$ cat config.mk
export PLATFORM = asap7
export DESIGN_NAME = neuron_accum_flat
export DESIGN_NICKNAME = d
export VERILOG_FILES = /design/src/rtl/neuron_accum_pkg.sv /design/src/rtl/neuron_accum_if.sv /design/src/rtl/neuron_accum_sat_addr_quant.sv /design/src/rtl/neuron_accum.sv /design/src/flat_wrapper.sv
export SDC_FILE = /design/constraint.sdc
export NUM_CORES = 1
export LEC_CHECK = 0
export BUFFER_PORTS_ARGS = -buffer_cell BUFx2_ASAP7_75t_R
export CORE_MARGIN = 1
export CORE_UTILIZATION = 55
export CORNER = BC
export CTS_BUF_LIST = BUFx4_ASAP7_75t_R BUFx8_ASAP7_75t_R
export DETAILED_ROUTE_END_ITERATION = 8
export GPL_TIMING_DRIVEN = 0
export PLACE_DENSITY = 0.74
export SLEW_MARGIN = 40
export SYNTH_ARGS = -nofsm -noshare
export SYNTH_HDL_FRONTEND = slang
export SYNTH_SLANG_ARGS = --single-unit
$ cat constraint.sdc
# times in ps, capacitances in fF
create_clock -name clock -period 700 [get_ports clock]
set_input_delay 35 -clock clock [delete_from_list [all_inputs] [get_ports clock]]
set_output_delay 35 -clock clock [all_outputs]
set_load 0.5 [all_outputs]
$ cat src/rtl/neuron_accum_pkg.sv
// ---------------------------------------------------------------------------
// neuron_accum_pkg
// Shared constants and types for the neuron accumulator and the sigmoid LUT
// stage that consumes its address.
//   NA_DATA_W         : width of signed Q8.8 operands
//   NA_FRAC_BITS      : fraction bits of the Q8.8 operands
//   NA_ADDR_W         : sigmoid LUT address width
//   NA_LUT_STEP_SHIFT : right shift from a Q.16 sum to a LUT index
//   NA_LUT_MID        : LUT midpoint (address of input 0.0)
//   state_e           : accumulator control states
// ---------------------------------------------------------------------------
package neuron_accum_pkg;

   localparam int NA_DATA_W         = 16;
   localparam int NA_FRAC_BITS      = 8;
   localparam int NA_ADDR_W         = 10;
   localparam int NA_LUT_STEP_SHIFT = 10;
   localparam int NA_LUT_MID        = 2 ** (NA_ADDR_W - 1);

   typedef enum logic [1:0] {
      ST_ACCUM,
      ST_DRAIN,
      ST_QUANT,
      ST_OUT
   } state_e;

   // Offset-binary midpoint for a LUT of the given address width.
   function automatic int lut_mid(input int addr_w);
      return 2 ** (addr_w - 1);
   endfunction

endpackage

$ cat src/rtl/neuron_accum_if.sv
// ---------------------------------------------------------------------------
// neuron_accum_if
// Groups the pair-input stream and the LUT-address stream of neuron_accum.
//   io_bias                    : signed Q8.8 bias (sampled on first beat)
//   io_in_valid/ready          : input pair handshake
//   io_in_x, io_in_w           : signed Q8.8 activation and weight
//   io_in_last                 : marks the final pair of an evaluation
//   io_addr_valid/ready        : LUT address handshake
//   io_addr, io_sat            : LUT address and clamp flag
//   io_len_err                 : sticky pair-count mismatch flag
// master = upstream/downstream environment, slave = neuron_accum.
// ---------------------------------------------------------------------------
interface neuron_accum_if
   import neuron_accum_pkg::*;
#(
   parameter int DATA_W = NA_DATA_W,
   parameter int ADDR_W = NA_ADDR_W
);

   logic signed [DATA_W-1:0] io_bias;
   logic                     io_in_valid;
   logic                     io_in_ready;
   logic signed [DATA_W-1:0] io_in_x;
   logic signed [DATA_W-1:0] io_in_w;
   logic                     io_in_last;
   logic                     io_addr_valid;
   logic                     io_addr_ready;
   logic [ADDR_W-1:0]        io_addr;
   logic                     io_sat;
   logic                     io_len_err;

   modport master (
      output io_bias, io_in_valid, io_in_x, io_in_w, io_in_last, io_addr_ready,
      input  io_in_ready, io_addr_valid, io_addr, io_sat, io_len_err
   );

   modport slave (
      input  io_bias, io_in_valid, io_in_x, io_in_w, io_in_last, io_addr_ready,
      output io_in_ready, io_addr_valid, io_addr, io_sat, io_len_err
   );

endinterface

$ cat src/rtl/neuron_accum_sat_addr_quant.sv
// ---------------------------------------------------------------------------
// sat_addr_quant
// Combinational conversion of a signed Q.16 accumulator into an offset-binary
// LUT address: floor shift by SHIFT, add the LUT midpoint, clamp to the
// address range.
//   acc_i  : signed accumulator (ACC_W bits)
//   addr_o : clamped LUT address (ADDR_W bits)
//   sat_o  : 1 when the clamp changed the index
// ---------------------------------------------------------------------------
module sat_addr_quant
   import neuron_accum_pkg::*;
#(
   parameter int ACC_W  = 40,
   parameter int ADDR_W = NA_ADDR_W,
   parameter int SHIFT  = NA_LUT_STEP_SHIFT
) (
   input  logic signed [ACC_W-1:0] acc_i,
   output logic [ADDR_W-1:0]       addr_o,
   output logic                    sat_o
);

   localparam logic signed [ACC_W-1:0] MID_C = ACC_W'(lut_mid(ADDR_W));
   localparam logic signed [ACC_W-1:0] TOP_C = ACC_W'((2 ** ADDR_W) - 1);

   // Returns {sat, addr}.
   function automatic logic [ADDR_W:0] clamp_idx(input logic signed [ACC_W-1:0] idx);
      logic [ADDR_W:0] res;
      if (idx[ACC_W-1]) begin
         res = {1'b1, {ADDR_W{1'b0}}};
      end else if (idx > TOP_C) begin
         res = {1'b1, {ADDR_W{1'b1}}};
      end else begin
         res = {1'b0, idx[ADDR_W-1:0]};
      end
      return res;
   endfunction

   logic signed [ACC_W-1:0] idx;

   always_comb begin
      // Arithmetic shift floors toward -inf, so negative sums stay monotonic.
      idx             = (acc_i >>> SHIFT) + MID_C;
      {sat_o, addr_o} = clamp_idx(idx);
   end

endmodule

$ cat src/rtl/neuron_accum.sv
// ---------------------------------------------------------------------------
// neuron_accum
// Multiply-accumulates NUM_INPUTS signed Q8.8 (x, w) pairs plus a bias and
// emits a saturated sigmoid-LUT address.
//   clock : system clock
//   reset : asynchronous active-low reset
//   bus   : neuron_accum_if.slave (pair input stream, LUT address output,
//           sticky length-error flag)
// Pipeline: beat -> product register (p1) -> accumulator -> quantised address.
// Evaluations do not overlap; the input is stalled from the last beat until
// the address has been accepted downstream.
// ---------------------------------------------------------------------------
module neuron_accum
   import neuron_accum_pkg::*;
#(
   parameter int DATA_W         = NA_DATA_W,
   parameter int FRAC_BITS      = NA_FRAC_BITS,
   parameter int ACC_W          = 40,
   parameter int NUM_INPUTS     = 8,
   parameter int ADDR_W         = NA_ADDR_W,
   parameter int LUT_STEP_SHIFT = NA_LUT_STEP_SHIFT
) (
   input  logic          clock,
   input  logic          reset,
   neuron_accum_if.slave bus
);

   localparam int PROD_W = 2 * DATA_W;
   localparam int CNT_W  = $clog2(NUM_INPUTS + 1);
   localparam logic [CNT_W-1:0] CNT_LAST = CNT_W'(NUM_INPUTS - 1);
   localparam logic [CNT_W-1:0] CNT_FULL = CNT_W'(NUM_INPUTS);

   state_e                   state_q;
   logic [CNT_W-1:0]         cnt_q;
   logic signed [PROD_W-1:0] prod_p1_q;
   logic signed [PROD_W-1:0] prod_d;
   logic                     vld_p1_q;
   logic signed [ACC_W-1:0]  acc_q;
   logic signed [ACC_W-1:0]  acc_d;
   logic [ADDR_W-1:0]        addr_q;
   logic                     sat_q;
   logic                     addr_vld_q;
   logic                     len_err_q;

   logic                     in_ready;
   logic                     beat;
   logic                     first_beat;
   logic                     last_beat;
   logic signed [ACC_W-1:0]  bias_ext;
   logic signed [ACC_W-1:0]  prod_ext;
   logic signed [ACC_W-1:0]  acc_base;
   logic [ADDR_W-1:0]        quant_addr;
   logic                     quant_sat;

   // Gated by reset so ready is low while reset is held and high as soon as
   // it is released, without waiting for a clock edge.
   assign in_ready   = reset & (state_q == ST_ACCUM) & (cnt_q < CNT_FULL);
   assign beat       = bus.io_in_valid & in_ready;
   assign first_beat = beat & (cnt_q == '0);
   assign last_beat  = (cnt_q == CNT_LAST);

   always_comb begin
      prod_d   = PROD_W'(bus.io_in_x) * PROD_W'(bus.io_in_w);
      bias_ext = ACC_W'(bus.io_bias) <<< FRAC_BITS;
      prod_ext = ACC_W'(prod_p1_q);
      // The first beat replaces the stale sum with the bias; the product
      // pipeline is empty at that point, so the add below is a no-op then.
      acc_base = first_beat ? bias_ext : acc_q;
      acc_d    = vld_p1_q ? (acc_base + prod_ext) : acc_base;
   end

   sat_addr_quant #(
      .ACC_W  (ACC_W),
      .ADDR_W (ADDR_W),
      .SHIFT  (LUT_STEP_SHIFT)
   ) u_quant (
      .acc_i  (acc_q),
      .addr_o (quant_addr),
      .sat_o  (quant_sat)
   );

   // Stage p1: product register, data only.
   always_ff @(posedge clock) begin
      if (beat) begin
         prod_p1_q <= prod_d;
      end
   end

   // Control FSM, accumulator and registered outputs.
   always_ff @(posedge clock or negedge reset) begin
      if (!reset) begin
         state_q    <= ST_ACCUM;
         cnt_q      <= '0;
         vld_p1_q   <= 1'b0;
         acc_q      <= '0;
         addr_q     <= '0;
         sat_q      <= 1'b0;
         addr_vld_q <= 1'b0;
         len_err_q  <= 1'b0;
      end else begin
         vld_p1_q <= beat;
         acc_q    <= acc_d;
         // Count governs the evaluation; a misplaced last only raises a flag.
         if (beat && (bus.io_in_last != last_beat)) begin
            len_err_q <= 1'b1;
         end
         case (state_q)
            ST_ACCUM: begin
               if (beat) begin
                  cnt_q <= cnt_q + 1'b1;
                  if (last_beat) begin
                     state_q <= ST_DRAIN;
                  end
               end
            end
            ST_DRAIN: begin
               state_q <= ST_QUANT;
            end
            ST_QUANT: begin
               addr_q     <= quant_addr;
               sat_q      <= quant_sat;
               addr_vld_q <= 1'b1;
               state_q    <= ST_OUT;
            end
            ST_OUT: begin
               if (bus.io_addr_ready) begin
                  addr_vld_q <= 1'b0;
                  cnt_q      <= '0;
                  state_q    <= ST_ACCUM;
               end
            end
            default: begin
               state_q <= ST_ACCUM;
            end
         endcase
      end
   end

   assign bus.io_in_ready   = in_ready;
   assign bus.io_addr_valid = addr_vld_q;
   assign bus.io_addr       = addr_q;
   assign bus.io_sat        = sat_q;
   assign bus.io_len_err    = len_err_q;

endmodule

$ cat src/flat_wrapper.sv
// flat-port wrapper written by rule: the top's interface ports become plain ports
module neuron_accum_flat import neuron_accum_pkg::*;
#(
   parameter int DATA_W         = NA_DATA_W,
   parameter int FRAC_BITS      = NA_FRAC_BITS,
   parameter int ACC_W          = 40,
   parameter int NUM_INPUTS     = 8,
   parameter int ADDR_W         = NA_ADDR_W,
   parameter int LUT_STEP_SHIFT = NA_LUT_STEP_SHIFT
)
  (clock, reset, bus_io_bias, bus_io_in_valid, bus_io_in_x, bus_io_in_w, bus_io_in_last, bus_io_addr_ready, bus_io_in_ready, bus_io_addr_valid, bus_io_addr, bus_io_sat, bus_io_len_err);
  neuron_accum_if #(.DATA_W(DATA_W), .ADDR_W(ADDR_W)) bus_i ();
  input  logic clock;
  input  logic reset;
  input wire logic [$bits(bus_i.io_bias)-1:0] bus_io_bias;
  input wire logic [$bits(bus_i.io_in_valid)-1:0] bus_io_in_valid;
  input wire logic [$bits(bus_i.io_in_x)-1:0] bus_io_in_x;
  input wire logic [$bits(bus_i.io_in_w)-1:0] bus_io_in_w;
  input wire logic [$bits(bus_i.io_in_last)-1:0] bus_io_in_last;
  input wire logic [$bits(bus_i.io_addr_ready)-1:0] bus_io_addr_ready;
  output wire logic [$bits(bus_i.io_in_ready)-1:0] bus_io_in_ready;
  output wire logic [$bits(bus_i.io_addr_valid)-1:0] bus_io_addr_valid;
  output wire logic [$bits(bus_i.io_addr)-1:0] bus_io_addr;
  output wire logic [$bits(bus_i.io_sat)-1:0] bus_io_sat;
  output wire logic [$bits(bus_i.io_len_err)-1:0] bus_io_len_err;
  assign bus_i.io_bias = bus_io_bias;
  assign bus_i.io_in_valid = bus_io_in_valid;
  assign bus_i.io_in_x = bus_io_in_x;
  assign bus_i.io_in_w = bus_io_in_w;
  assign bus_i.io_in_last = bus_io_in_last;
  assign bus_i.io_addr_ready = bus_io_addr_ready;
  assign bus_io_in_ready = bus_i.io_in_ready;
  assign bus_io_addr_valid = bus_i.io_addr_valid;
  assign bus_io_addr = bus_i.io_addr;
  assign bus_io_sat = bus_i.io_sat;
  assign bus_io_len_err = bus_i.io_len_err;
  neuron_accum #(.DATA_W(DATA_W), .FRAC_BITS(FRAC_BITS), .ACC_W(ACC_W), .NUM_INPUTS(NUM_INPUTS), .ADDR_W(ADDR_W), .LUT_STEP_SHIFT(LUT_STEP_SHIFT)) u_core (.clock(clock), .reset(reset), .bus(bus_i));
endmodule
$ cat asap7_excerpts/config.mk
# From asap7/config.mk (excerpt)
# A value set with ?= is a default, which the design's own settings replace.
export DONT_USE_CELLS          = *x1p*_ASAP7* *xp*_ASAP7*
export DONT_USE_CELLS          += SDF* ICG*
export PLACE_DENSITY ?= 0.60
export MIN_ROUTING_LAYER       ?= M2
export MIN_CLK_ROUTING_LAYER   ?= M4
export MAX_ROUTING_LAYER       ?= M7
$ cat asap7_excerpts/tech.lef
# From asap7/lef/asap7_tech_1x_201209.lef (excerpt)
LAYER M2
  TYPE ROUTING ;
  DIRECTION HORIZONTAL ;
  WIDTH 0.018 ;
  PITCH 0.045 0.036 ;
END M2
LAYER M3
  TYPE ROUTING ;
  DIRECTION VERTICAL ;
  PITCH 0.036 ;
  WIDTH 0.018 ;
END M3
LAYER M4
  TYPE ROUTING ;
  DIRECTION HORIZONTAL ;
  PITCH 0.048 ;
  WIDTH 0.024 ;
END M4
LAYER M5
  TYPE ROUTING ;
  DIRECTION VERTICAL ;
  PITCH 0.048 ;
  WIDTH 0.024 ;
END M5
LAYER M6
  TYPE ROUTING ;
  DIRECTION HORIZONTAL ;
  PITCH 0.064 ;
  WIDTH 0.032 ;
END M6
LAYER M7
  TYPE ROUTING ;
  DIRECTION VERTICAL ;
  PITCH 0.064 ;
  WIDTH 0.032 ;
  TYPE ROUTING ;
  DIRECTION VERTICAL ;
END M7
# From asap7/lef/asap7sc7p5t_28_R_1x_220121a.lef (excerpt)
SITE asap7sc7p5t
  CLASS CORE ;
  SIZE 0.054 BY 0.270 ;
END asap7sc7p5t
$ cat asap7_excerpts/setRC.tcl
# From asap7/setRC.tcl (excerpt)
# Resistance in kohm and capacitance in fF, per um of wire. Final timing uses extracted values instead.
set_layer_rc -layer M2 -resistance 4.62311E-02 -capacitance 1.84542E-01
set_layer_rc -layer M3 -resistance 3.63251E-02 -capacitance 1.53955E-01
set_layer_rc -layer M4 -resistance 2.03083E-02 -capacitance 1.89434E-01
set_layer_rc -layer M5 -resistance 1.93005E-02 -capacitance 1.71593E-01
set_layer_rc -layer M6 -resistance 1.18619E-02 -capacitance 1.76146E-01
set_layer_rc -layer M7 -resistance 1.25311E-02 -capacitance 1.47030E-01
set_wire_rc -signal -resistance 3.23151E-02 -capacitance 1.73323E-01
set_wire_rc -clock -resistance 5.13971E-02 -capacitance 1.44549E-01
$ cat asap7_excerpts/cells.lib
/* An excerpt, not the whole library; the values are those that the flow read. Cells: for some kinds
   of gate, the type with the most instances after synthesis (run 1). Some cells of the worst setup
   path after synthesis (run 1) are included. Delay tables are given for some arcs of that path. Of
   an arc's conditions, only those that set its delay on the path are kept. All files have the units
   and conditions of the first. Other cells, attributes and tables are omitted. */
/* asap7/lib/NLDM/asap7sc7p5t_INVBUF_RVT_FF_nldm_220122.lib.gz */
library (asap7sc7p5t_INVBUF_RVT_FF_nldm_211120) {
  delay_model : table_lookup;
  capacitive_load_unit (1,ff);
  leakage_power_unit : "1pW";
  time_unit : "1ps";
  voltage_unit : "1V";
  nom_temperature : 0;
  nom_voltage : 0.77;
  operating_conditions (PVT_0P77V_0C) {
    process : 1;
    temperature : 0;
    voltage : 0.77;
  }
  cell (INVx1_ASAP7_75t_R) {
    area : 0.04374;
    leakage_power () {
      value : 32.6162;
    }
    pin (Y) {
      direction : output;
      function : "!A";
    }
    pin (A) {
      direction : input;
      capacitance : 0.683716;
    }
  }
}
/* asap7/lib/NLDM/asap7sc7p5t_OA_RVT_FF_nldm_211120.lib.gz */
library (asap7sc7p5t_OA_RVT_FF_nldm_211120) {
  lu_table_template (delay_template_7x7_x1) {
    variable_1 : input_net_transition;
    variable_2 : total_output_net_capacitance;
  }
  cell (OA21x2_ASAP7_75t_R) {
    area : 0.10206;
    pin (Y) {
      direction : output;
      function : "(A1 * B) + (A2 * B)";
      timing () {
        related_pin : "B";
        timing_sense : positive_unate;
        timing_type : combinational;
        when : "(A1 * !A2)";
        cell_rise (delay_template_7x7_x1) {
          index_1 ("5, 10, 20, 40, 80, 160, 320");
          index_2 ("1.44, 2.88, 5.76, 11.52, 23.04, 46.08, 92.16");
          values ( \
            "16.2206, 18.7715, 23.1502, 31.1067, 46.4611, 76.8978, 137.659", \
            "17.1387, 19.688, 24.067, 32.0298, 47.3849, 77.8255, 138.587", \
            "18.9316, 21.4773, 25.8598, 33.8223, 49.1643, 79.6105, 140.368", \
            "21.713, 24.3251, 28.7729, 36.8195, 52.1936, 82.6403, 143.418", \
            "25.7161, 28.3808, 32.8934, 40.9589, 56.4464, 86.9932, 147.727", \
            "31.0501, 33.8855, 38.5195, 46.6284, 62.1785, 92.6434, 153.608", \
            "37.5161, 40.666, 45.6937, 54.1401, 69.7116, 100.244, 161.192" \
          );
        }
      }
    }
    pin (A1) {
      direction : input;
      capacitance : 0.618357;
    }
    pin (A2) {
      direction : input;
      capacitance : 0.64849;
    }
    pin (B) {
      direction : input;
      capacitance : 0.636321;
    }
  }
}
/* asap7/lib/NLDM/asap7sc7p5t_SIMPLE_RVT_FF_nldm_211120.lib.gz */
library (asap7sc7p5t_SIMPLE_RVT_FF_nldm_250407) {
  lu_table_template (delay_template_7x7) {
    variable_1 : input_net_transition;
    variable_2 : total_output_net_capacitance;
  }
  cell (AND2x2_ASAP7_75t_R) {
    area : 0.08748;
    cell_leakage_power : 91.3895;
    leakage_power () {
      value : 91.3895;
    }
    pin (Y) {
      direction : output;
      function : "(A * B)";
    }
    pin (A) {
      direction : input;
      capacitance : 0.565527;
    }
    pin (B) {
      direction : input;
      capacitance : 0.577011;
    }
  }
  cell (FAx1_ASAP7_75t_R) {
    area : 0.20412;
    cell_leakage_power : 145.43;
    leakage_power () {
      value : 145.43;
    }
    pin (CON) {
      direction : output;
      function : "(!A * !B) + (!A * !CI) + (!B * !CI)";
    }
    pin (SN) {
      direction : output;
      function : "(A * B * !CI) + (A * !B * CI) + (!A * B * CI) + (!A * !B * !CI)";
      timing () {
        related_pin : "CON";
        timing_sense : negative_unate;
        timing_type : combinational_fall;
        when : "(A * B * !CI)";
        cell_fall (delay_template_7x7) {
          index_1 ("5, 10, 20, 40, 80, 160, 320");
          index_2 ("0.72, 1.44, 2.88, 5.76, 11.52, 23.04, 46.08");
          values ( \
            "7.15194, 9.48993, 14.0492, 23.0792, 41.0455, 76.9459, 148.735", \
            "8.70379, 11.0591, 15.6481, 24.691, 42.6825, 78.641, 150.401", \
            "10.9948, 13.9784, 18.8342, 27.9217, 45.9407, 81.909, 153.672", \
            "13.8285, 17.8343, 24.2401, 34.3816, 52.4539, 88.3954, 160.232", \
            "17.2182, 22.5335, 31.1232, 44.5893, 65.3944, 101.455, 173.248", \
            "21.0474, 28.0809, 39.5553, 57.6479, 85.2604, 127.301, 199.539", \
            "24.6668, 33.987, 49.1395, 73.3389, 110.231, 166.331, 251.124" \
          );
        }
      }
    }
    pin (A) {
      direction : input;
      capacitance : 2.04328;
    }
    pin (B) {
      direction : input;
      capacitance : 2.24198;
    }
    pin (CI) {
      direction : input;
      capacitance : 1.65129;
    }
  }
}
# == Yosys cells after proc, flatten, opt, wreduce, memory -nomap -nowiden ==
# Index checks and enable logic that the tools add are counted.
# word_totals
regBits,92
inputBits,53
output_inout_bits,14
# classes
addsub,3
mul,1
n_lt_le_gt_ge,2
eq_ne,8
n_mux,13
bitwise,4
reduce_logical,8
# ops
cell,count
40-bit 2-to-1 mux,2
40-bit by 32-bit adder with 40-bit output,1
16-bit by 16-bit multiplier with 32-bit output,1
30-bit by 11-bit adder with 31-bit output (second input constant),1
31-bit by 11-bit greater-than comparator with 1-bit output (second input constant),1
11-bit 2-to-1 mux,2
4-bit 2-to-1 mux,2
2-bit one-hot mux with 4 select lines,1
4-bit one-hot mux with 2 select lines,1
2-bit 2-to-1 mux,3
3-bit AND reduction,2
4-bit by 1-bit adder with 4-bit output (second input constant),1
1-bit bitwise AND,4
2-bit equality test (second input constant),2
4-bit by 3-bit equality test with 1-bit output (second input constant),1
4-bit logical NOT,1
4-bit < comparator (second input constant),1
2-bit by 1-bit != test with 1-bit output (second input constant),2
2-bit nonzero test,2
2-bit by 1-bit equality test with 1-bit output (second input constant),1
2-bit logical NOT,1
2-bit != test (second input constant),1
1-bit one-hot mux with 2 select lines,1
2-bit AND reduction,1
other kinds (3),3

# == Longest topological paths before layout ==
# Gate-level depths: netlist (run 1).
# logic_depth
ltp_word,8
ltp_mapped,26
ltp_nobuf,25

# == Modules after synthesis ==
# A second synthesis (run 1) with hierarchy kept.
# hier_totals
cells_unflattened,2263
area_unflattened_um2,255.077
# modules_own_cells
mod,instances,cells_each,area_each_um2,seq_area_each_um2
neuron_accum,1,2194,247.875,32.076
sat_addr_quant,1,69,7.203,0.000

# == Worst setup path after synthesis (run 1) ==
# Ideal clock, no wire load.
# synth_path
path_kind,input to register
start,in bus_io_in_w[2]
end,reg u_core.prod_p1_q[28]
setup_time_ps,15.1
arrival_ps,654.2
path_slack_ps,30.8
cell_stages,26
cell_sequence,BUFx2 XNOR2x2 XNOR2x2 AND2x2 AO21x1 AO32x1 NAND2x1 INVx1 FAx1 INVx1 FAx1 INVx1 FAx1 INVx1 FAx1 XOR2x2 NAND2x1 OA21x2 MAJx2 MAJx2 MAJx2 AO21x1 OA211x2 XOR2x2 NAND2x1 OA21x2
# synth_via
elab_chain_cells,1
# synth_lines
item,line_no,source
from (decl),flat_wrapper.sv:18,input wire logic [$bits(bus_i.io_in_w)-1:0] bus_io_in_w;
16-bit by 16-bit multiplier with 32-bit output,neuron_accum.sv:63,prod_d = PROD_W'(bus.io_in_x) * PROD_W'(bus.io_in_w);
to (signal assigned),neuron_accum.sv:85,prod_p1_q <= prod_d;
to (decl),neuron_accum.sv:35,logic signed [PROD_W-1:0] prod_p1_q;
# Every way passes these cells.
# A chain may end at the register's enable or synchronous reset.

# == Final worst setup path (run 1) ==
# layout_path
start,in bus_io_in_w[1]
end,reg u_core.prod_p1_q[28]
# Same word-level chain as after synthesis.

# == The excerpt's cells in the synthesized netlist (run 1) ==
# synth_cells_by_type
cell,count,total_area_um2
INVx1,443,19.377
AND2x2,264,23.095
FAx1,231,47.152
OA21x2,95,9.696
types not in the excerpt (46),1173,152.755
total,2206,252.074

# == Cell delays on the worst setup path before layout (run 1) ==
# Ideal clock, no wire load.
# synth_path_start
path_kind,input to register
port_arrival_ps,35.0
# synth_path_arcs
cell,pins,edges,in_slew_ps,fanout,load_fF,cell_delay_ps,t_out_ps
BUFx2,A->Y,rise->rise,0.0,10,8.03,20.8,55.8
XNOR2x2,B->Y,rise->rise,26.6,2,1.59,25.8,81.6
XNOR2x2,B->Y,rise->fall,9.7,2,1.04,25.0,106.5
AND2x2,B->Y,fall->fall,7.6,10,9.89,25.9,132.4
AO21x1,B->Y,fall->fall,27.5,1,0.49,18.7,151.1
AO32x1,B1->Y,fall->fall,6.5,1,1.08,22.1,173.1
NAND2x1,B->Y,fall->rise,10.4,2,2.92,14.2,187.3
INVx1,A->Y,rise->fall,24.9,6,13.45,40.5,227.7
FAx1,B->CON,fall->rise,67.9,2,1.97,38.5,266.3
FAx1,CON->SN,rise->fall,49.5,1,0.68,14.4,280.7
INVx1,A->Y,fall->rise,30.9,1,1.65,14.4,295.1
FAx1,CI->SN,rise->fall,17.6,1,0.68,29.4,324.5
[3 not listed],n/a,n/a,n/a,n/a,n/a,n/a,n/a
FAx1,CI->SN,rise->rise,15.1,3,3.56,62.8,442.9
XOR2x2,B->Y,rise->rise,72.7,3,2.84,40.6,483.5
NAND2x1,A->Y,rise->fall,14.1,3,1.77,9.5,493.0
OA21x2,A1->Y,fall->fall,12.8,2,1.71,19.1,512.1
MAJx2,C->Y,fall->fall,8.8,1,1.08,19.9,532.0
MAJx2,C->Y,fall->fall,9.4,1,1.08,20.0,552.0
MAJx2,C->Y,fall->fall,9.4,1,0.63,19.2,571.3
AO21x1,B->Y,fall->fall,8.3,1,0.43,14.9,586.1
OA211x2,B->Y,fall->fall,7.1,1,1.08,25.5,611.6
XOR2x2,B->Y,fall->fall,10.3,1,1.08,19.4,631.0
NAND2x1,B->Y,fall->rise,7.7,1,0.64,6.8,637.9
OA21x2,B->Y,rise->rise,13.4,1,0.62,16.3,654.2
# synth_path_end
arrival_ps,654.2
required_ps,684.9
path_slack_ps,30.8

==> impl_metrics.env, run 1 <==
export IMPL_clockRootBuffer="BUFx8"
export IMPL_ioPinCount=67
export IMPL_hpwlAfterDp_um=4350
export IMPL_syn2layout_area_growth_pct=5.40
export IMPL_tightestPinTransition_ps=158
export IMPL_setup_slack_ps=25.9
export IMPL_wirelength_um=5080
export IMPL_crit_start="bus_io_in_w[1]"
export IMPL_cts_resized=0
export IMPL_core_rowCount=78
export IMPL_drc=0
export IMPL_cts_sinks=92
export IMPL_htree_levels=3
export IMPL_n_antenna_cell=0
export IMPL_min_delay_start="bus_io_addr_ready"
export IMPL_reg2reg_depth=22
export IMPL_critical_path_class="input pin to flop"
export IMPL_synthArstFlopShare_pct=65.2
export IMPL_wl_per_cell_um=2.04
export IMPL_die_area_um2=548
export IMPL_grt_max_degree=26
export IMPL_yosysTopAreaCell="FAx1"
export IMPL_core_area_um2=449
export IMPL_synth_cells=2206
export IMPL_fin_skew_ps=3.78
export IMPL_synth_area_leaders="FAx1, XNOR2x2, AND2x2"
export IMPL_r2r_end="u_core.acc_q[37]"
export IMPL_status="complete, no violations"
export IMPL_cp_start_kind="input pin"
export IMPL_final_cells=2487
export IMPL_synth_flop_cell="DFFASRHQNx1"
export IMPL_ys_types=50
export IMPL_nFillCells=2414
export IMPL_gr_usage_m3_pct=24.7
export IMPL_initial_core_util_pct=56.1
export IMPL_rsz0062_at_grt="false"
export IMPL_busiest_layer="M2"
export IMPL_fp_dieW_um=23.4
export IMPL_m4_usage_pct=1.61
export IMPL_crit_slowest_cell="FAx1"
export IMPL_crit_buf_inv=6
export IMPL_synth_seq_area_share_pct=12.7
export IMPL_hp_class="input pin to flop"
export IMPL_critPathRequiredTime_ps=734
export IMPL_whs_path_depth=3
export IMPL_dieHeight_um=23.4
export IMPL_r2r_slack_ps=106
export IMPL_cts_path_max_buffers=2
export IMPL_placed_cells=2470
export IMPL_cts_hold_buffers=0
export IMPL_clk_latency_ps=44
export IMPL_use_m2_pct=26.6
export IMPL_grt_pass1_vias=16693
export IMPL_endpoint_kind="flop"
export IMPL_timing_hold_violations_final=0
export IMPL_yosys_warnings=1
export IMPL_grt_pass1_wl_um=8260
export IMPL_cts_tree="done"
export IMPL_cts_clk_slew_worst_paths_ps=14
export IMPL_final_util_pct=59.1
export IMPL_viasPerCell=7.07
export IMPL_fmaxAchievable_ghz=1.48
export IMPL_syn_area_um2=252
export IMPL_layout_nets=2610
export IMPL_vias=17595
export IMPL_period_needed_ps=674
export IMPL_regToRegStartpoint="u_core.state_q[0]"
export IMPL_synth_top_cell_area_share_pct=18.7
export IMPL_slowest_delay_ps=68
export IMPL_setup_viol=0
export IMPL_avgSynthCellArea_um2=0.114
export IMPL_place_ws_ps=-22.1
export IMPL_slew_violations=0
export IMPL_track_usage_pct=11.3
export IMPL_port_buffers=47
export IMPL_whs_ps=9.96
export IMPL_maxCapViolations=0
export IMPL_crit_family="adder cells"
export IMPL_crit_fanout=10
export IMPL_period_share_pct=96.3
export IMPL_place_congestion=0.594
export IMPL_drt_iter0_drc=399
export IMPL_grt_overflow_total=0
export IMPL_relSlewSlack_pct=50.5
export IMPL_firstDrtPassIters=6
export IMPL_synth_seq_cells=92
export IMPL_critPathArrivalTime_ps=708
export IMPL_post_cts_setup_buffers=0
export IMPL_drive_above_1_share_pct=41.1
export IMPL_whs_endpoint="u_core.bus.io_addr_valid"
export IMPL_cts_buffers=9
export IMPL_antenna_left=0
-- stage by stage --
stage / instance area (µm²) / setup TNS (ps)
final: 266 / 0
after global routing: 266 / 0
after CTS: 266 / 0
after detailed placement: 263 / -43.8
after global placement: 263 / -28.5
after floorplan: 255 / 0
-- routing by layer --
metal / share of wire (%) / wire length, µm
M7: 0 / 0
M3: 53 / 2690
M2: 36 / 1840
M6: 0 / 0
M4: 9.1 / 463
M5: 1.6 / 83
-- sequential cells by signal, summed over array words and instances, names as in the netlist --
name and flops:
u_core.prod_p1_q 32, u_core.acc_q 40, u_core.bus.io_len_err 1, u_core.state_q 2, u_core.vld_p1_q 1, u_core.cnt_q 4, u_core.bus.io_sat 1, u_core.bus.io_addr 10
u_core.bus.io_addr_valid 1
-- cells in the final DEF (no fill, tap or decap), drive strengths merged, types with 32 or more instances in the layout --
| cell | n |
|---|---|
| AND3 | 54 |
| AND2 | 264 |
| DFFHQN | 32 |
| OR3 | 47 |
| INV | 449 |
| BUF | 175 |
| OR2 | 74 |
| XNOR2 | 157 |
| OA21 | 95 |
| NAND2 | 116 |
| AOI21 | 36 |
| NOR2 | 77 |
| XOR2 | 82 |
| DFFASRHQN | 60 |
| TIEHI | 60 |
| MAJ | 68 |
| FA | 231 |
| AO21 | 105 |
-- cell families after synthesis --
logic type                 after synthesis  synth area share, %
AOI/OAI and AO/OA                      320                 13.7
xor gates and xnor gates               239                 15.3
adders and majority gates              299                 22.2
buffers and inverters                  559                 11.1
DFF                                     92                 12.7
other                                    1               0.0174
and+or+nand+nor                        696                 24.9
-- worst max path at each step --
stage,end,slack [ps],cells past startpoint
2_1_floorplan,u_core.prod_p1_q[28],31,26
3_3_place_gp,u_core.prod_p1_q[28],-18,27
3_5_place_dp,u_core.prod_p1_q[28],-22,27
4_1_cts,u_core.prod_p1_q[28],29,27
5_1_grt,u_core.prod_p1_q[28],3,27
6_report,u_core.prod_p1_q[28],26,27
-- cell usage after synthesis (2+ instances only) --
| cell | number |
|---|---|
| AND2x2 | 264 |
| AND3x1 | 51 |
| AND3x2 | 2 |
| AND4x1 | 25 |
| AO211x2 | 2 |
| AO21x1 | 104 |
| AO221x1 | 8 |
| AO22x1 | 2 |
| AO32x1 | 4 |
| AOI211x1 | 7 |
| AOI21x1 | 36 |
| AOI221x1 | 2 |
| BUFx2 | 111 |
| BUFx4f | 3 |
| DFFASRHQNx1 | 60 |
| DFFHQNx1 | 32 |
| FAx1 | 231 |
| INVx1 | 443 |
| MAJx2 | 68 |
| NAND2x1 | 114 |
| NAND2x2 | 2 |
| NAND3x1 | 3 |
| NOR2x1 | 76 |
| NOR3x1 | 6 |
| OA211x2 | 26 |
| OA21x2 | 95 |
| OA22x2 | 5 |
| OA31x2 | 2 |
| OAI21x1 | 22 |
| OR2x2 | 74 |
| OR3x1 | 46 |
| OR4x1 | 22 |
| OR5x1 | 6 |
| XNOR2x1 | 8 |
| XNOR2x2 | 149 |
| XOR2x1 | 2 |
| XOR2x2 | 80 |
-- final cells by class --
type	count	area (µm²)	area share (%)
repair buffers	50	4.08	1.54
well taps	156	4.55	1.71
plain buffers	115	8.59	3.23
multi-input cells	1554	192	72.2
tie cells	60	2.62	0.988
inverters	444	19.5	7.33
flip-flops and latches	92	32.1	12.1
clock inverters	6	0.714	0.269
clock buffers	10	1.68	0.631
-- worst reg2reg max path, delay by kind of cell (launching register included) --
kind	cells	stage delay, ps
flip-flops	1	54
adder cells (fa/ha/maj)	2	66
AO/OA/AOI/OAI	11	270
AND/OR/NAND/NOR	5	99
buffers and inverters	4	92
Power of run 1 is left out: the tool's default activity adds up to more than one toggle a clock period on the data nets, which glitch-free logic cannot reach.
==> run 2, diff against run 1 <==
--- a/config.mk
+++ b/config.mk
@@ -9,7 +9,7 @@
 export CORE_MARGIN = 1
 export CORE_UTILIZATION = 55
 export CORNER = BC
-export CTS_BUF_LIST = BUFx4_ASAP7_75t_R BUFx8_ASAP7_75t_R
+export CTS_BUF_LIST = BUFx8_ASAP7_75t_R BUFx16f_ASAP7_75t_R
 export DETAILED_ROUTE_END_ITERATION = 8
 export GPL_TIMING_DRIVEN = 0
 export PLACE_DENSITY = 0.74
==> constraint.sdc (replaced) <==
# times in ps, capacitances in fF
create_clock -name clock -period 700 [get_ports clock]
set_input_delay 35 -clock clock [delete_from_list [all_inputs] [get_ports clock]]
set_output_delay 35 -clock clock [all_outputs]
set_load 1 [all_outputs]
==> impl_metrics.env, run 2 (synthesized netlist as in run 1, its figures left out) <==
export IMPL_hpwlAfterDp_um=4350
export IMPL_critPathRequiredTime_ps=734
export IMPL_mostFrequentLayoutCells="INVx1, AND2x2, FAx1, BUFx2, XNOR2x2"
export IMPL_drc=0
export IMPL_port_buffers=47
export IMPL_slew_violations=0
export IMPL_wirelength_um=5080
export IMPL_setup_slack_ps=25.6
export IMPL_critical_path_class="input pin to flop"
export IMPL_fp_dieW_um=23.4
export IMPL_vias=17595
export IMPL_period_share_pct=96.3
export IMPL_grt_pass1_wl_um=8260
export IMPL_cts_resized=0
export IMPL_track_usage_pct=11.3
export IMPL_drt_iter0_drc=425
export IMPL_final_area_um2=266
export IMPL_grt_overflow_total=0
export IMPL_nFillCells=2413
export IMPL_firstDrtPassIters=4
export IMPL_setup_viol=0
export IMPL_status="complete, no violations"
export IMPL_timing_hold_violations_final=0
export IMPL_htree_levels=3
export IMPL_ioPinCount=67
export IMPL_cts_tree="done"
export IMPL_grt_max_degree=26
export IMPL_viasPerCell=7.07
export IMPL_fmaxAchievable_ghz=1.48
export IMPL_cts_buffers=9
export IMPL_dieHeight_um=23.4
export IMPL_antenna_left=0
export IMPL_layout_nets=2610
export IMPL_cts_clk_slew_worst_paths_ps=16
export IMPL_relSlewSlack_pct=50.5
export IMPL_crit_fanout=10
export IMPL_clockRootBuffer="BUFx8"
export IMPL_drive_above_1_share_pct=41.1
export IMPL_period_needed_ps=674
export IMPL_grt_pass1_vias=16698
export IMPL_cp_start_kind="input pin"
export IMPL_cts_path_max_buffers=2
export IMPL_place_ws_ps=-22.1
export IMPL_place_congestion=0.594
export IMPL_endpoint_kind="flop"
export IMPL_clk_latency_ps=44
export IMPL_critPathArrivalTime_ps=709
export IMPL_initial_core_util_pct=56.1
export IMPL_largest_reg_flops=40
export IMPL_syn2layout_area_growth_pct=5.37
export IMPL_wl_per_cell_um=2.04
export IMPL_core_area_um2=449
export IMPL_cts_sinks=92
export IMPL_placed_area_um2=263
export IMPL_maxCapViolations=0
export IMPL_core_rowCount=78
export IMPL_layout_commonest_cell="INVx1"
export IMPL_hp_class="input pin to flop"
export IMPL_n_antenna_cell=0
export IMPL_fin_skew_ps=3.65
export IMPL_rsz0062_at_grt="false"
export IMPL_tightestPinTransition_ps=158
export IMPL_die_area_um2=548
export IMPL_top_register="u_core.acc_q"
## run 2: cell count changes in the layout (fill, tap and decap cells not counted), sizes merged
cell / previous run / this run
INV: 449 / 450
BUF: 175 / 174
## run 2: final timing paths
kind / depth (start not counted) / slack, ps / from / end
worst max-delay path: 27 / 26 / bus_io_in_w[1] / u_core.prod_p1_q[28]
worst min-delay path: 3 / 9 / bus_io_addr_ready / u_core.bus.io_addr_valid
worst max register to register: 22 / 104 / u_core.state_q[0] / u_core.acc_q[37]
worst min register to register: 1 / 38 / u_core.bus.io_addr[3] / u_core.bus.io_addr[3]
max in group asynchronous: 4 / 612 / reset / u_core.bus.io_len_err
min in group asynchronous: 2 / 10 / reset / u_core.acc_q[35]
## run 2: area by class of cell
cell class              instances  area [µm²]  area share [%]
repair buffers                 50        4.08            1.54
clock buffers                   9        1.57           0.593
flip-flops and latches         92        32.1            12.1
clock inverters                 7       0.758           0.285
plain buffers                 115        8.59            3.23
tie cells                      60        2.62           0.988
multi-input cells            1554         192            72.2
inverters                     444        19.5            7.33
well taps                     156        4.55            1.71
## run 2: routing by layer
layer  vias up  wire length, µm  global-route usage, %
M1        6464                -                      -
M2       10046             1830                   26.6
M5           0               83                   1.57
M6           0                0                      0
M3        1017             2690                   24.8
M7           -                0                      0
M4          68              467                   1.64
## run 2: critical path, cell delays in order
cell and delay, ps:
BUFx2 13, BUFx2 25, XNOR2x2 27, XNOR2x2 25, AND2x2 27, AO21x1 20
AO32x1 24, NAND2x1 16, INVx1 42, FAx1 57, INVx1 15, FAx1 30
INVx1 14, FAx1 31, INVx1 13, FAx1 68, XOR2x2 42, NAND2x1 10
OA21x2 20, MAJx2 20, MAJx2 21, MAJx2 20, AO21x1 15, OA211x2 26
XOR2x2 20, NAND2x1 7, OA21x2 17
## run 2: through the flow
stage / hold WS, ps / setup TNS, ps / cells / utilization, %
finish: 8.74 / 0 / 2487 / 59.1
global route: 8.01 / 0 / 2487 / 59.1
CTS: 0.372 / 0 / 2486 / 59.1
detailed placement: 38.0 / -43.8 / 2470 / 58.6
global placement: 37.9 / -28.5 / 2468 / 58.5
floorplan: 18.1 / 0 / 2265 / -
## run 2: what timing repair did
action,4_1_cts,5_1_grt
setup buffers,0,0
hold buffers,0,1
endpoints found under the hold margin,0,6
Power of run 2 is left out for the same reason.
